==> config.mk <==
export PLATFORM = ihp-sg13g2
export DESIGN_NAME = video_fetch_buf
export DESIGN_NICKNAME = d
export VERILOG_FILES = /design/src/rtl/video_pkg.sv /design/src/rtl/video_satcnt.sv /design/src/rtl/video_fetch_buf.sv
export SDC_FILE = /design/constraint.sdc
export NUM_CORES = 1
export LEC_CHECK = 0
export ABC_AREA = 1
export BUFFER_PORTS_ARGS = -buffer_cell sg13g2_buf_4
export CORE_MARGIN = 22
export CORE_UTILIZATION = 45
export CTS_CLUSTER_DIAMETER = 200
export DETAILED_ROUTE_END_ITERATION = 8
export HOLD_SLACK_MARGIN = 0.12
export PLACE_DENSITY = 0.73
export SYNTH_ARGS = -nofsm -noshare
export SYNTH_HDL_FRONTEND = slang
export SYNTH_HIERARCHICAL = 1
export SYNTH_SLANG_ARGS = --single-unit
==> constraint.sdc <==
create_clock -name clk -period 3.6 [get_ports clk]
set_input_delay 0.72 -clock clk [delete_from_list [all_inputs] [get_ports clk]]
set_output_delay 0.72 -clock clk [all_outputs]
set_load 0.02 [all_outputs]
==> src/rtl/video_pkg.sv <==
// Shared constants and types for the video fetch path.
package video_pkg;

    localparam int VF_WORDS_DEF = 4;
    localparam int VF_DW        = 16;
    localparam int VF_STAT_W    = 8;

    typedef logic [VF_WORDS_DEF*VF_DW-1:0] vf_group_t;

endpackage

==> src/rtl/video_satcnt.sv <==
// Generic saturating counter; clear has priority over increment.
module video_satcnt #(
    parameter int W = 8
) (
    input  logic         clk,
    input  logic         rst,
    input  logic         clr,
    input  logic         inc,
    output logic [W-1:0] cnt
);

    logic [W-1:0] cnt_q, cnt_d;

    always_comb begin
        cnt_d = cnt_q;
        if (clr) begin
            cnt_d = '0;
        end else if (inc && (cnt_q != '1)) begin
            cnt_d = cnt_q + 1'b1;
        end
    end

    always_ff @(posedge clk or posedge rst) begin
        if (rst) cnt_q <= '0;
        else     cnt_q <= cnt_d;
    end

    assign cnt = cnt_q;

endmodule

==> src/rtl/video_fetch_buf.sv <==
// Double-buffered DRAM word collector feeding the pixel renderer.
// Optional underrun statistics counter under VIDEO_FETCH_STATS_EN.
module video_fetch_buf
    import video_pkg::*;
#(
    parameter int WORDS = VF_WORDS_DEF,
    parameter int DW    = VF_DW
) (
    input  logic                  clk,
    input  logic                  rst,
    input  logic                  fetch_start,
    input  logic                  int_start,
    input  logic                  video_strobe,
    input  logic [DW-1:0]         dram_rddata,
    input  logic                  fetch_sync,
    output logic [WORDS*DW-1:0]   fetch_data,
    output logic                  fetch_valid,
    output logic                  underrun,
    output logic                  overflow,
    output logic [VF_STAT_W-1:0]  ur_count
);

    localparam int CW = $clog2(WORDS) + 1;
    localparam logic [CW-1:0] FULL = CW'(WORDS);
    localparam logic [CW-1:0] LAST = CW'(WORDS - 1);

    logic [DW-1:0]       shadow_q [WORDS];
    logic [DW-1:0]       shadow_d [WORDS];
    logic [CW-1:0]       wcnt_q, wcnt_d;
    logic [WORDS*DW-1:0] fetch_data_q, fetch_data_d;
    logic                fetch_valid_q, fetch_valid_d;
    logic                underrun_q, underrun_d;
    logic                overflow_q, overflow_d;

    logic                complete;
    logic                ur_inc;
    logic [WORDS*DW-1:0] group;

    assign complete = (wcnt_q == FULL) || ((wcnt_q == LAST) && video_strobe);
    assign ur_inc   = fetch_sync && !fetch_start && !complete;

    // The last word bypasses the shadow bank when it arrives with the sync.
    always_comb begin
        group = '0;
        for (int unsigned k = 0; k < WORDS; k++) begin
            if ((k == WORDS - 1) && (wcnt_q == LAST)) begin
                group[DW*k +: DW] = dram_rddata;
            end else begin
                group[DW*k +: DW] = shadow_q[k];
            end
        end
    end

    always_comb begin
        for (int unsigned k = 0; k < WORDS; k++) begin
            shadow_d[k] = shadow_q[k];
        end
        wcnt_d        = wcnt_q;
        fetch_data_d  = fetch_data_q;
        fetch_valid_d = 1'b0;
        underrun_d    = underrun_q;
        overflow_d    = overflow_q;

        if (fetch_start) begin
            wcnt_d     = '0;
            underrun_d = 1'b0;
            overflow_d = 1'b0;
            if (video_strobe) begin
                shadow_d[0] = dram_rddata;
                wcnt_d      = CW'(1);
            end
        end else if (fetch_sync && complete) begin
            fetch_data_d  = group;
            fetch_valid_d = 1'b1;
            wcnt_d        = '0;
            if (video_strobe && (wcnt_q == FULL)) begin
                shadow_d[0] = dram_rddata;
                wcnt_d      = CW'(1);
            end
        end else begin
            if (fetch_sync) begin
                underrun_d = 1'b1;
            end
            if (video_strobe) begin
                if (wcnt_q < FULL) begin
                    for (int unsigned k = 0; k < WORDS; k++) begin
                        if (wcnt_q == CW'(k)) shadow_d[k] = dram_rddata;
                    end
                    wcnt_d = wcnt_q + 1'b1;
                end else begin
                    overflow_d = 1'b1;
                end
            end
        end
    end

    always_ff @(posedge clk or posedge rst) begin
        if (rst) begin
            for (int unsigned k = 0; k < WORDS; k++) begin
                shadow_q[k] <= '0;
            end
            wcnt_q        <= '0;
            fetch_data_q  <= '0;
            fetch_valid_q <= 1'b0;
            underrun_q    <= 1'b0;
            overflow_q    <= 1'b0;
        end else begin
            for (int unsigned k = 0; k < WORDS; k++) begin
                shadow_q[k] <= shadow_d[k];
            end
            wcnt_q        <= wcnt_d;
            fetch_data_q  <= fetch_data_d;
            fetch_valid_q <= fetch_valid_d;
            underrun_q    <= underrun_d;
            overflow_q    <= overflow_d;
        end
    end

    assign fetch_data  = fetch_data_q;
    assign fetch_valid = fetch_valid_q;
    assign underrun    = underrun_q;
    assign overflow    = overflow_q;

`ifdef VIDEO_FETCH_STATS_EN
    video_satcnt #(
        .W(VF_STAT_W)
    ) u_ur_cnt (
        .clk (clk),
        .rst (rst),
        .clr (int_start),
        .inc (ur_inc),
        .cnt (ur_count)
    );
`else
    logic unused_stats;
    assign unused_stats = int_start | ur_inc;
    assign ur_count     = '0;
`endif

endmodule

# Word-level counts from Yosys, hierarchy flattened
# Index checks and enable logic that the tools add are counted.
# totals
regBits,134
input_bits,22
out_inout_bits,75
elab_cells,65
# op_classes
n_addsub,1
n_lt_le_gt_ge,1
eq_ne,8
n_mux,25
bitwise,2
n_reduce_logical,19
# op_table
op,n
16-bit 2-to-1 mux,8
64-bit 2-to-1 mux,2
5-bit AND reduction,3
3-bit 2-to-1 mux,4
1-bit 2-to-1 mux,11
3-bit nonzero test,3
3-bit by 2-bit equality test with 1-bit output (second input constant),2
2-bit AND reduction,3
2-bit nonzero test,3
2-bit != test (second input constant),2
4-bit AND reduction,1
3-bit by 1-bit adder with 3-bit output (second input constant),1
3-bit by 1-bit equality test with 1-bit output (second input constant),1
3-bit equality test (second input constant),1
1-bit logical AND,3
3-bit zero test,1
3-bit less-than comparator (second input constant),1
3-bit by 2-bit != test with 1-bit output (second input constant),1
3-bit AND reduction,1
2-bit by 1-bit != test with 1-bit output (second input constant),1
1-bit NOT,2
1-bit logical OR,1

# Depth between registers and ports, before layout
# Gate-level depths: netlist (run 1).
# depth
depth_word,6
mapped_depth,12
mapped_depth_nobuf,10

# Worst setup path after synthesis (run 1)
# No wires, ideal clock.
# synth_timing
path_type,in2reg
from,input port video_strobe
to,register fetch_data_q[10] (netlist: fetch_data[10])
setup_ps,122
arrival_ps,1375
t_required_ps,3478
setup_slack_ps,2103
path_stages,9
path_buffers,2
cell_sequence,inv_1 > nor2_2 > nand2_2 > nand2_2 > nand2_2 > nor2_2 > buf_8 > buf_8 > mux2_1
# synth_between
elab_chain_len,4
# synth_rtl
item,line_no,rtl
start: declaration,video_fetch_buf.sv:13,"input logic video_strobe,"
1-bit logical AND,video_fetch_buf.sv:39,assign complete = (wcnt_q == FULL) || ((wcnt_q == LAST) && video_strobe);
1-bit logical OR,video_fetch_buf.sv:39,
1-bit logical AND,video_fetch_buf.sv:72,end else if (fetch_sync && complete) begin
2-bit AND reduction (no line),--,
end signal: assignment,video_fetch_buf.sv:112,fetch_data_q <= fetch_data_d;
end: declaration,video_fetch_buf.sv:30,"logic [WORDS*DW-1:0] fetch_data_q, fetch_data_d;"
# Every way passes these cells.
# A chain may end at the register's enable or synchronous reset.

# Worst setup path in the final report (run 1)
# layout_timing
from,input port video_strobe
to,register fetch_data_q[54] (netlist: fetch_data[54])
# Same word-level chain as after synthesis.

==> results of run 1 <==
[worst paths after layout]
kind | startpoint | endpoint | slack [ns] | depth (start not counted)
setup / recovery | video_strobe | fetch_data[54] | 1.77 | 12
hold / removal | underrun | underrun | 0.29 | 2
setup reg to reg | wcnt_q[1] | fetch_data[54] | 1.97 | 11
hold reg to reg | underrun | underrun | 0.29 | 2
max in group asynchronous | rst | shadow_q[14] | 2.01 | 6
min in group asynchronous | rst | fetch_data[29] | 0.69 | 2
[flip-flops by register name, summed over array words and instances (netlist names)]
signal,flops
group,48
fetch_valid,1
underrun,1
overflow,1
fetch_data,64
shadow_q,16
wcnt_q,3
[cell families after synthesis]
group           after synthesis  synth area share
buf+inv                      55            0.0611
simple gates                244             0.200
compound gates               55            0.0464
other cells                   1          0.000675
flops                       134             0.611
mux                          48            0.0810
[placed cells by master (no fill, tap or decap)]
master | Yosys | final
sg13g2_nor2_2 | 9 | 9
sg13g2_inv_1 | 8 | 14
sg13g2_buf_16 | 0 | 16
sg13g2_nand2_1 | 103 | 103
sg13g2_nor3_2 | 1 | 1
sg13g2_a21oi_1 | 21 | 21
sg13g2_dfrbpq_1 | 134 | 134
sg13g2_inv_2 | 3 | 3
sg13g2_mux2_1 | 48 | 48
sg13g2_nand4_1 | 33 | 33
sg13g2_nand3_1 | 5 | 5
sg13g2_nor3_1 | 2 | 2
sg13g2_buf_4 | 8 | 87
sg13g2_nor2_1 | 18 | 18
sg13g2_o21ai_1 | 34 | 34
sg13g2_tielo | 1 | 8
sg13g2_nor2b_2 | 1 | 1
sg13g2_buf_1 | 14 | 65
sg13g2_buf_8 | 12 | 33
sg13g2_nand2b_1 | 16 | 16
sg13g2_nand2_2 | 38 | 38
sg13g2_nor2b_1 | 18 | 18
[synthesized netlist by cell type]
master,number
sg13g2_nor2b_1,18
sg13g2_nand2_1,103
sg13g2_a21oi_1,21
sg13g2_nand2_2,38
sg13g2_nand3_1,5
sg13g2_o21ai_1,34
sg13g2_nand2b_1,16
sg13g2_buf_1,14
sg13g2_dfrbpq_1,134
sg13g2_buf_4,8
sg13g2_buf_2,10
sg13g2_nor2b_2,1
sg13g2_buf_8,12
sg13g2_nor3_1,2
sg13g2_tielo,1
sg13g2_inv_2,3
sg13g2_nand4_1,33
sg13g2_nor2_1,18
sg13g2_nor2_2,9
sg13g2_inv_1,8
sg13g2_mux2_1,48
sg13g2_nor3_2,1
[worst max-delay path: stages]
cell            delay [ns]
sg13g2_buf_4          0.07
sg13g2_inv_1          0.05
sg13g2_nor2_2         0.13
sg13g2_nand2_2        0.10
sg13g2_nand2_2        0.04
sg13g2_nand2_2        0.08
sg13g2_nor2_2         0.21
sg13g2_buf_1          0.20
sg13g2_buf_1          0.16
sg13g2_buf_1          0.18
sg13g2_nor2_1         0.06
sg13g2_a21oi_1        0.07
[area by class of cell]
class / instances / area share
clock inverters: 6 / 0.00242
flip-flops and latches: 134 / 0.487
clock buffers: 49 / 0.112
repair buffers: 152 / 0.129
multi-input cells: 347 / 0.261
tie cells: 8 / 0.00431
inverters: 11 / 0.00485
[metal layers]
metal / up-vias / GRT usage / part of all wire
Metal5: - / 0 / 0.000097
Metal4: 2 / 0.00170 / 0.031
Metal3: 69 / 0.113 / 0.44
Metal2: 1907 / 0.179 / 0.53
Metal1: 2228 / - / -
[power by group]
group / internal [mW] / total (mW) / switching, mW
Sequential: 2.85 / 3.08 / 0.229
Combinational: 0.587 / 1.16 / 0.576
Clock: 1.32 / 1.86 / 0.536
Total: 4.76 / 6.10 / 1.34
[per-stage QoR]
| stage | worst slack, ns | total power [mW] | instance area (um2) | hold slack (ns) |
|---|---|---|---|---|
| after floorplan | 0.383 | 3.70 | 10800 | 0.265 |
| after global placement | 1.42 | 4.23 | 11900 | 0.275 |
| after detailed placement | 1.38 | 4.27 | 11900 | 0.281 |
| after CTS | 1.75 | 6.14 | 13500 | 0.288 |
| after global routing | 1.65 | 6.35 | 13500 | 0.297 |
| final | 1.77 | 6.10 | 13500 | 0.287 |
==> metrics.txt, run 1 <==
Leak just over 700 nW; violations in the final reports fanout limit; TritonCTS buffer count 49; sequential fraction of the synthesis area 0.611; Post CTS Setup Buffer Count 0; detailed-route wire length per cell around 29 um; TritonCTS clock tree built; fin cells slightly above 700; number of slew-limit violations in the final report 0; post-route antenna net violation count 0; number of design-rule violations left by the first detailed-router iteration about 170; post-cts hold buffer count 0; synthesized area between 10,000 and 15,000 um2; number of clock sinks about 130; DRC violations left 0; core region area around 23,000 um2; max-fanout violation count 1; count of max-cap constraint violations 0; Placed Cells 652; die height slightly below 200 um; proportion of layout cells with a drive suffix above 1 0.266; Rel. slew slack 0.857; synth warn 3; antenna violations before repair 0; Clock Skew about 0.012 ns; Die Wd slightly below 200 um; top cell type by total area after synthesis sg13g2_dfrbpq_1; Max Clock Freq 546 MHz; number of standard-cell rows in the floorplan 40; port bufs 87; utilization of the core after routing 0.579; I/O pin count 97; top area cells in the synthesized netlist sg13g2_dfrbpq_1 61%, sg13g2_mux2_1 8.1%, sg13g2_nand2_1 7.0%, sg13g2_nand2_2 3.8%, sg13g2_nand4_1 3.3%; critical path required time roughly 3.8 ns; vias in the first global route between 4,000 and 5,000; first-pass detailed-route iteration total 4; number of H-tree levels 5; total area of multi-input combinational cells about 3500 um2; portion of the clock cycle consumed by the worst path in the final layout 0.509; Gate Count Post-Synth ~540; total routed wire length on the Metal2 layer 10.8 mm; crit path time final around 1.8 ns; peak supply drop between 0.008 and 0.009 V; unrepaired setup endpoints after global routing false; endpoint type of the worst setup path flop; largest driver fanout on the critical path 8; flip-flop and latch count after synthesis between 100 and 150; source-to-sink clock delay at the later pin of the worst-skew pair roughly 0.37 ns; clock input transition at the sequential cells of the worst setup and hold paths ~0.020 ns; result of the run complete, but fails checks; maximum buffer depth of the clock tree 3; pin count of the biggest net entering global routing 17; Gates resized, CTS repair 0; share of the synthesized area in the top cell type 0.611; Total Routed Length 20.5 mm; initial core utilization 0.461; final weighted congestion in routability-driven placement 0.514; die area slightly below 40,000 um2; average vias per placed instance 5.95; average cell area after synthesis roughly 20 um2; total vias in the final route 4,206; first-pass GRT wire length between 30 and 40 mm; overall routing resource usage 0.0716; Sum Neg Setup Slack 0 ns; HPWL reported at the end of detailed placement 15.4 mm; nets 725; number of inserted filler cells in the final layout 1,188; number of well taps 0; Worst Path Class, Setup in2reg; Root Driver sg13g2_buf_8; power density of the placed cells about 450 nW/um2; count of different cell masters after synthesis 22; amount of wire on Metal3 after detailed routing 9.10 mm; transition time at the pin with the least slew margin 0.358 ns; synth-to-layout area growth 25.4%; overall overflow remaining after global route 0; antenna cells 0; data arrival time at the worst-slack endpoint roughly 2.1 ns; Sequential Area around 6600 um2; Hold/Removal Path Class reg2reg; wire length on Metal4 approximately 630 um; launching element type of the critical path primary input; final setup violating endpoints 0; number of hold violations in the final report 0
Note: power is estimated with default switching activity, not from simulation.
==> run 2: changes to the inputs <==
ABC_AREA = 0   (was 1)
PLACE_DENSITY = 0.74   (was 0.73)
clock period = 1.74 ns   (was 3.6 ns; I/O delays follow)
==> run 2 against run 1 <==
Register-to-register slack got worse by 1.6 ns. Utilization increased by 1.3 points. Cell count decreased by 23%. Routed wire length decreased by 9.8%. Largest cell class unchanged. Final area decreased by 3.1%. The flow still finishes with violations (fanout limit). Clock skew decreased by 0.0048 ns. Flip-flop and latch count unchanged. Critical path type is now reg2reg. Clock power increased by 110%.
==> metrics.txt, run 2 <==
result of the run complete, but fails checks; violations in the final reports fanout limit; first-pass GRT wire length 27.6 mm; Root Driver sg13g2_buf_8; post-layout power 11.0 mW; synth warn 3; top area cells in the synthesized netlist sg13g2_dfrbpq_1 65%, sg13g2_mux2_1 25%, sg13g2_buf_8 1.9%, sg13g2_nor2b_1 1.5%, sg13g2_mux2_2 1.2%; TritonCTS clock tree built; top cell type by total area after synthesis sg13g2_dfrbpq_1; TritonCTS buffer count about 50; synthesized area 10,100 um2; total vias in the final route approximately 3,200; critical path required time between 1.5 and 2 ns; post-synthesis mux area share 0.259; Synth top cells by count 138 x sg13g2_mux2_1, 134 x sg13g2_dfrbpq_1, 17 x sg13g2_nor2b_1; port bufs 87; post-cts hold buffer count 0; core region area 22,100 um2; wire length on Metal4 0 um; crit path time final 1.35 ns; cell with the most instances after synthesis sg13g2_mux2_1; overall overflow remaining after global route 0; Max Clock Freq 742 MHz; number of well taps 0; endpoint type of the worst setup path flop; vias in the first global route between 3,000 and 4,000; Worst Setup Slack post-DPL around 0.23 ns; cell area after placement between 10,000 and 15,000 um2; Hold/Removal Path Class in2reg; first-pass detailed-route iteration total 4; largest driver fanout on the critical path 8; average cell area after synthesis 28.1 um2; Gate Count Post-Synth 361; flip-flop and latch count after synthesis between 100 and 150; final worst slack roughly 0.39 ns; top routing layer used Metal3; Placed Cells 490; synth-to-layout area growth 29.0%; pin count of the biggest net entering global routing 17; nets around 560; utilization of the core after routing 0.592; launching element type of the critical path flop; Clock Skew 0.00692 ns; total routed wire length on the Metal2 layer between 9 and 10 mm; number of H-tree levels 5; Post CTS Setup Buffer Count 0; number of slew-limit violations in the final report 0; Die Wd between 150 and 200 um; Worst Path Class, Setup reg2reg; portion of the clock cycle consumed by the worst path in the final layout 0.774; antenna violations before repair 0; overall routing resource usage 0.0669; count of different cell masters after synthesis 28; flip-flop count of the largest register after layout 64; number of standard-cell rows in the floorplan 39; number of design-rule violations left by the first detailed-router iteration around 120; average vias per placed instance 5.95; final setup violating endpoints 0; data arrival time at the worst-slack endpoint 1.59 ns; source-to-sink clock delay at the later pin of the worst-skew pair 0.36 ns; count of max-cap constraint violations 0; commonest non-fill, non-tap cell in the layout sg13g2_mux2_1; number of hold violations in the final report 0; DRC violations left 0; post-route antenna net violation count 0; XOR/XNOR Fraction of Synth Area 0.00143; post-synthesis share of cell area spent on and, or, nand and nor gates 0.0367; max-fanout violation count 1; final weighted congestion in routability-driven placement 0.521; maximum buffer depth of the clock tree 3; Gates resized, CTS repair 0; Sum Neg Setup Slack 0 ns; fin cells 545; unrepaired setup endpoints after global routing false; area fraction in compound gates after synthesis 0.0116; Worst R2R Path Depth 5; most frequent cells in the layout 138 x sg13g2_mux2_1, 134 x sg13g2_dfrbpq_1, 88 x sg13g2_buf_4; fin area 13,100 um2; number of inserted filler cells in the final layout 1,035; Total Routed Length ~19 mm; Rel. slew slack 0.825; clock input transition at the sequential cells of the worst setup and hold paths around 0.030 ns; Leak about 680 nW; sequential fraction of the synthesis area 0.648; amount of wire on Metal3 after detailed routing 8.81 mm; hold_ws roughly 0.16 ns; WHS Path Cells 2; die area approximately 38,000 um2; detailed-route wire length per cell roughly 34 um; Post-synth top flop sg13g2_dfrbpq_1; die height between 150 and 200 um; antenna cells 0; I/O pin count 97; HPWL reported at the end of detailed placement ~14 mm; power density of the placed cells roughly 840 nW/um2; proportion of layout cells with a drive suffix above 1 0.295; peak supply drop ~0.016 V; share of the synthesized area in the top cell type 0.648; initial core utilization 0.459; largest family of logic cells by synthesized area multiplexers; transition time at the pin with the least slew margin roughly 0.44 ns; number of clock sinks 134
==> run 2: changes by cell type in the layout (fill, tap and decap cells not counted), moves of 4 or more <==
cell	change
sg13g2_nand2_2	-37
sg13g2_nor2_1	-14
sg13g2_buf_2	+8
sg13g2_buf_1	-14
sg13g2_nand2b_1	-15
sg13g2_a21oi_1	-18
sg13g2_nand2_1	-99
sg13g2_nor2_2	-7
sg13g2_mux2_2	+6
sg13g2_nand3_1	-4
sg13g2_o21ai_1	-30
sg13g2_mux2_1	+90
sg13g2_nand4_1	-33
==> run 2: path summary, 6_finish.rpt <==
kind | startpoint | to | slack, ns
max in group asynchronous | rst | fetch_data[57] | 1.04
max | wcnt_q[2] | group[26] | 0.39
min reg2reg | underrun | underrun | 0.30
min | fetch_start | wcnt_q[1] | 0.16
max reg2reg | wcnt_q[2] | group[26] | 0.39
min in group asynchronous | rst | shadow_q[1] | 0.38
==> run 2: worst max-delay path: stages (launching register included) <==
cell             delay [ns]
sg13g2_dfrbpq_1        0.27
sg13g2_inv_8           0.05
sg13g2_nand2_2         0.08
sg13g2_nor4_2          0.36
sg13g2_buf_2           0.27
sg13g2_mux2_1          0.19
==> run 2: metal layers <==
| metal | vias to the layer above | global-route usage |
|---|---|---|
| Metal2 | 1505 | 0.158 |
| Metal5 | - | 0 |
| Metal1 | 1740 | - |
| Metal4 | 0 | 0 |
| Metal3 | 0 | 0.114 |
==> run 2: final cells by class <==
type | count | area (um2) | share of cell area
clock buffers | 49 | 1500 | 0.115
flip-flops and latches | 134 | 6560 | 0.502
clock inverters | 6 | 32.7 | 0.00250
repair buffers | 147 | 1720 | 0.132
multi-input cells | 193 | 3130 | 0.239
tie cells | 8 | 58.1 | 0.00444
inverters | 8 | 58.1 | 0.00444
==> run 2: where the power goes <==
| group | switching, mW | internal [mW] |
|---|---|---|
| registers | 0.318 | 5.34 |
| logic | 0.600 | 0.889 |
| clock network | 1.12 | 2.73 |
| total | 2.04 | 8.96 |
==> run 2: kinds of logic after synthesis <==
family	count (synthesis)
xor+xnor	1
simple gates	37
mux	144
compound gates	11
other cells	1
flops	134
buf+inv	33
==> run 3: changes to the inputs <==
ABC_AREA = 1   (was 0)
PLACE_DENSITY = 0.76   (was 0.74)
clock period = 1.1 ns   (was 1.74 ns; I/O delays follow)
==> run 3 against run 2 <==
Register-to-register slack got worse by 0.45 ns. Final area increased by 17%. The run ends with fanout limit, setup timing unresolved. Critical endpoint is now group[31]. Global-route usage increased by 0.92 points. Clock-buffer cell count unchanged. Sequential share of layout area decreased by 7.3 points. Clock power increased by 58%. Worst setup slack got worse by 0.45 ns. Sequential power increased by 80%. Routed wire length increased by 22%. Total power increased by 87%. Utilization increased by 6.5 points. Largest cell class unchanged. First-iteration DRC count increased by 110%.
==> metrics.txt, run 3 (synthesis gave the netlist of run 1 again) <==
result of the run complete, but fails checks; violations in the final reports fanout limit, setup timing; synth-to-layout area growth 42.4%; WHS Path Cells 4; cell type group with the largest total delay on the critical path simple AND/OR/NAND/NOR gates; fin area between 15,000 and 20,000 um2; source-to-sink clock delay at the later pin of the worst-skew pair about 0.38 ns; Hold/Removal Path Class in2reg; critical path required time roughly 1.4 ns; final worst slack -0.0582 ns; HPWL reported at the end of detailed placement approximately 16 mm; detailed-route wire length per cell ~29 um; Clock Skew around 0.018 ns; TritonCTS clock tree built; flip-flop count of the largest register after layout 64; number of clock sinks 134; I/O pin count 97; peak supply drop between 0.015 and 0.02 V; overall overflow remaining after global route 0; number of standard-cell rows in the floorplan 40; crit path time final between 1 and 1.5 ns; portion of the clock cycle consumed by the worst path in the final layout 1.05; pin count of the biggest net entering global routing 17; number of well taps 0; die height approximately 200 um; TritonCTS buffer count 49; Max Clock Freq 863 MHz; clock input transition at the sequential cells of the worst setup and hold paths 0.02 ns; post-layout power ~20 mW; Root Driver sg13g2_buf_8; number of H-tree levels 5; Leak 666 nW; utilization of the core after routing 0.657; Die Wd 199 um; vias in the first global route approximately 4,800; hold_ws roughly 0.15 ns; number of inserted filler cells in the final layout a little over 1,000; average vias per placed instance ~5.9; number of slew-limit violations in the final report 0; antenna cells 0; port bufs between 80 and 90; first-pass detailed-route iteration total 4; total vias in the final route approximately 4,600; combined buffer and inverter count along the critical path 4; cell with the largest stage delay on the worst path sg13g2_dfrbpq_2; final setup violating endpoints 50; transition time at the pin with the least slew margin around 0.24 ns; count of max-cap constraint violations 0; data arrival time at the worst-slack endpoint about 1.4 ns; largest driver fanout on the critical path 7; number of design-rule violations left by the first detailed-router iteration about 250; launching element type of the critical path flop; most frequent cells in the layout 131 x sg13g2_dfrbpq_1, 95 x sg13g2_buf_4, 90 x sg13g2_nand2_2; endpoint type of the worst setup path flop; Worst R2R Path Depth 12; unrepaired setup endpoints after global routing true; power density of the placed cells around 1300 nW/um2; max-fanout violation count 1; commonest non-fill, non-tap cell in the layout sg13g2_dfrbpq_1; Rel. slew slack 0.906; Sum Neg Setup Slack -0.900 ns; die area approximately 39,000 um2; series of cell instances along the critical path inv_4, nand2_2, nor2_2, nor2_2, nor2b_2, nor2_2, buf_1, nand3_1, buf_2, buf_8, nand2_2, nand2_2; Worst Path Class, Setup reg2reg; overall routing resource usage 0.0761; endpoint of the lowest-slack register-to-register path group[31]; first-pass GRT wire length around 34 mm; worst-case hold path end point overflow; Total Routed Length 22.6 mm; final weighted congestion in routability-driven placement just over 0.5; DRC violations left 0; delay contributed by the slowest stage of the critical path between 0.2 and 0.25 ns; initial core utilization 0.461; nets about 800; proportion of layout cells with a drive suffix above 1 0.412; number of hold violations in the final report 0; Critical R2R Launch wcnt_q[2]; post-route antenna net violation count 0; cell area after placement ~13,000 um2; source of the worst hold timing path video_strobe; antenna violations before repair 0; maximum buffer depth of the clock tree 3; flop-to-flop setup slack -0.06 ns; core region area between 20,000 and 25,000 um2
[run 3: cell types whose count changed in the layout (fill, tap and decap cells not counted), sizes merged, moves of 21 or more]
cell,change
buf,+61
o21ai,+30
nand4,+33
nand2,+136
mux2,-96
nor2,+21
[run 3: how the worst max path moves through the flow]
stage / from / end / slack, ns / cells past startpoint
after global placement: video_strobe / group[43] / -0.08 / 10
after CTS: wcnt_q[1] / fetch_data[55] / -0.02 / 10
final: wcnt_q[2] / group[31] / -0.06 / 12
after floorplan: wcnt_q[2] / group[32] / 0.04 / 12
after detailed placement: video_strobe / group[41] / -0.14 / 10
after global routing: wcnt_q[0] / group[4] / -0.09 / 10
[run 3: repair_timing]
item,CTS,global route
pin swaps,10,15
setup endpoints to repair,116,109
endpoints found under the hold margin,40,0
gates resized for setup,44,76
setup buffers,9,11
hold buffers,18,0
[run 3: worst register-to-register path, stage delays in order (launching register included)]
cell             delay, ns
sg13g2_dfrbpq_2       0.21
sg13g2_inv_4          0.04
sg13g2_nand2_2        0.04
sg13g2_nor2_2         0.04
sg13g2_nor2_2         0.08
sg13g2_nor2b_2        0.05
sg13g2_nor2_2         0.09
sg13g2_buf_1          0.09
sg13g2_nand3_1        0.11
sg13g2_buf_2          0.14
sg13g2_buf_8          0.10
sg13g2_nand2_2        0.04
sg13g2_nand2_2        0.04
[run 3: per-layer routing]
| metal | vias to the layer above | wire [um] | GRT usage |
|---|---|---|---|
| Metal5 | - | 0 | 0 |
| Metal4 | 0 | 553 | 0 |
| Metal3 | 87 | 9310 | 0.116 |
| Metal2 | 2156 | 12800 | 0.197 |
| Metal1 | 2389 | - | - |
[run 3: layout make-up]
type	instances	area (um2)	area share
flip-flops and latches	134	6570	0.429
multi-input cells	347	3740	0.244
repair buffers	226	3330	0.217
clock buffers	49	1500	0.0983
inverters	11	74.4	0.00486
tie cells	8	58.1	0.00379
clock inverters	6	32.7	0.00213
[run 3: per-stage QoR]
stage | setup WS [ns] | std cells
3_5_place_dp | -0.142 | 688
3_3_place_gp | -0.0826 | 688
6_report | -0.0582 | 781
4_1_cts | -0.0204 | 770
2_1_floorplan | 0.0419 | 544
5_1_grt | -0.0944 | 781
[run 3: where the power goes]
group / switching, mW / internal [mW]
logic: 1.99 / 2.31
registers: 0.829 / 9.35
clock network: 1.76 / 4.32
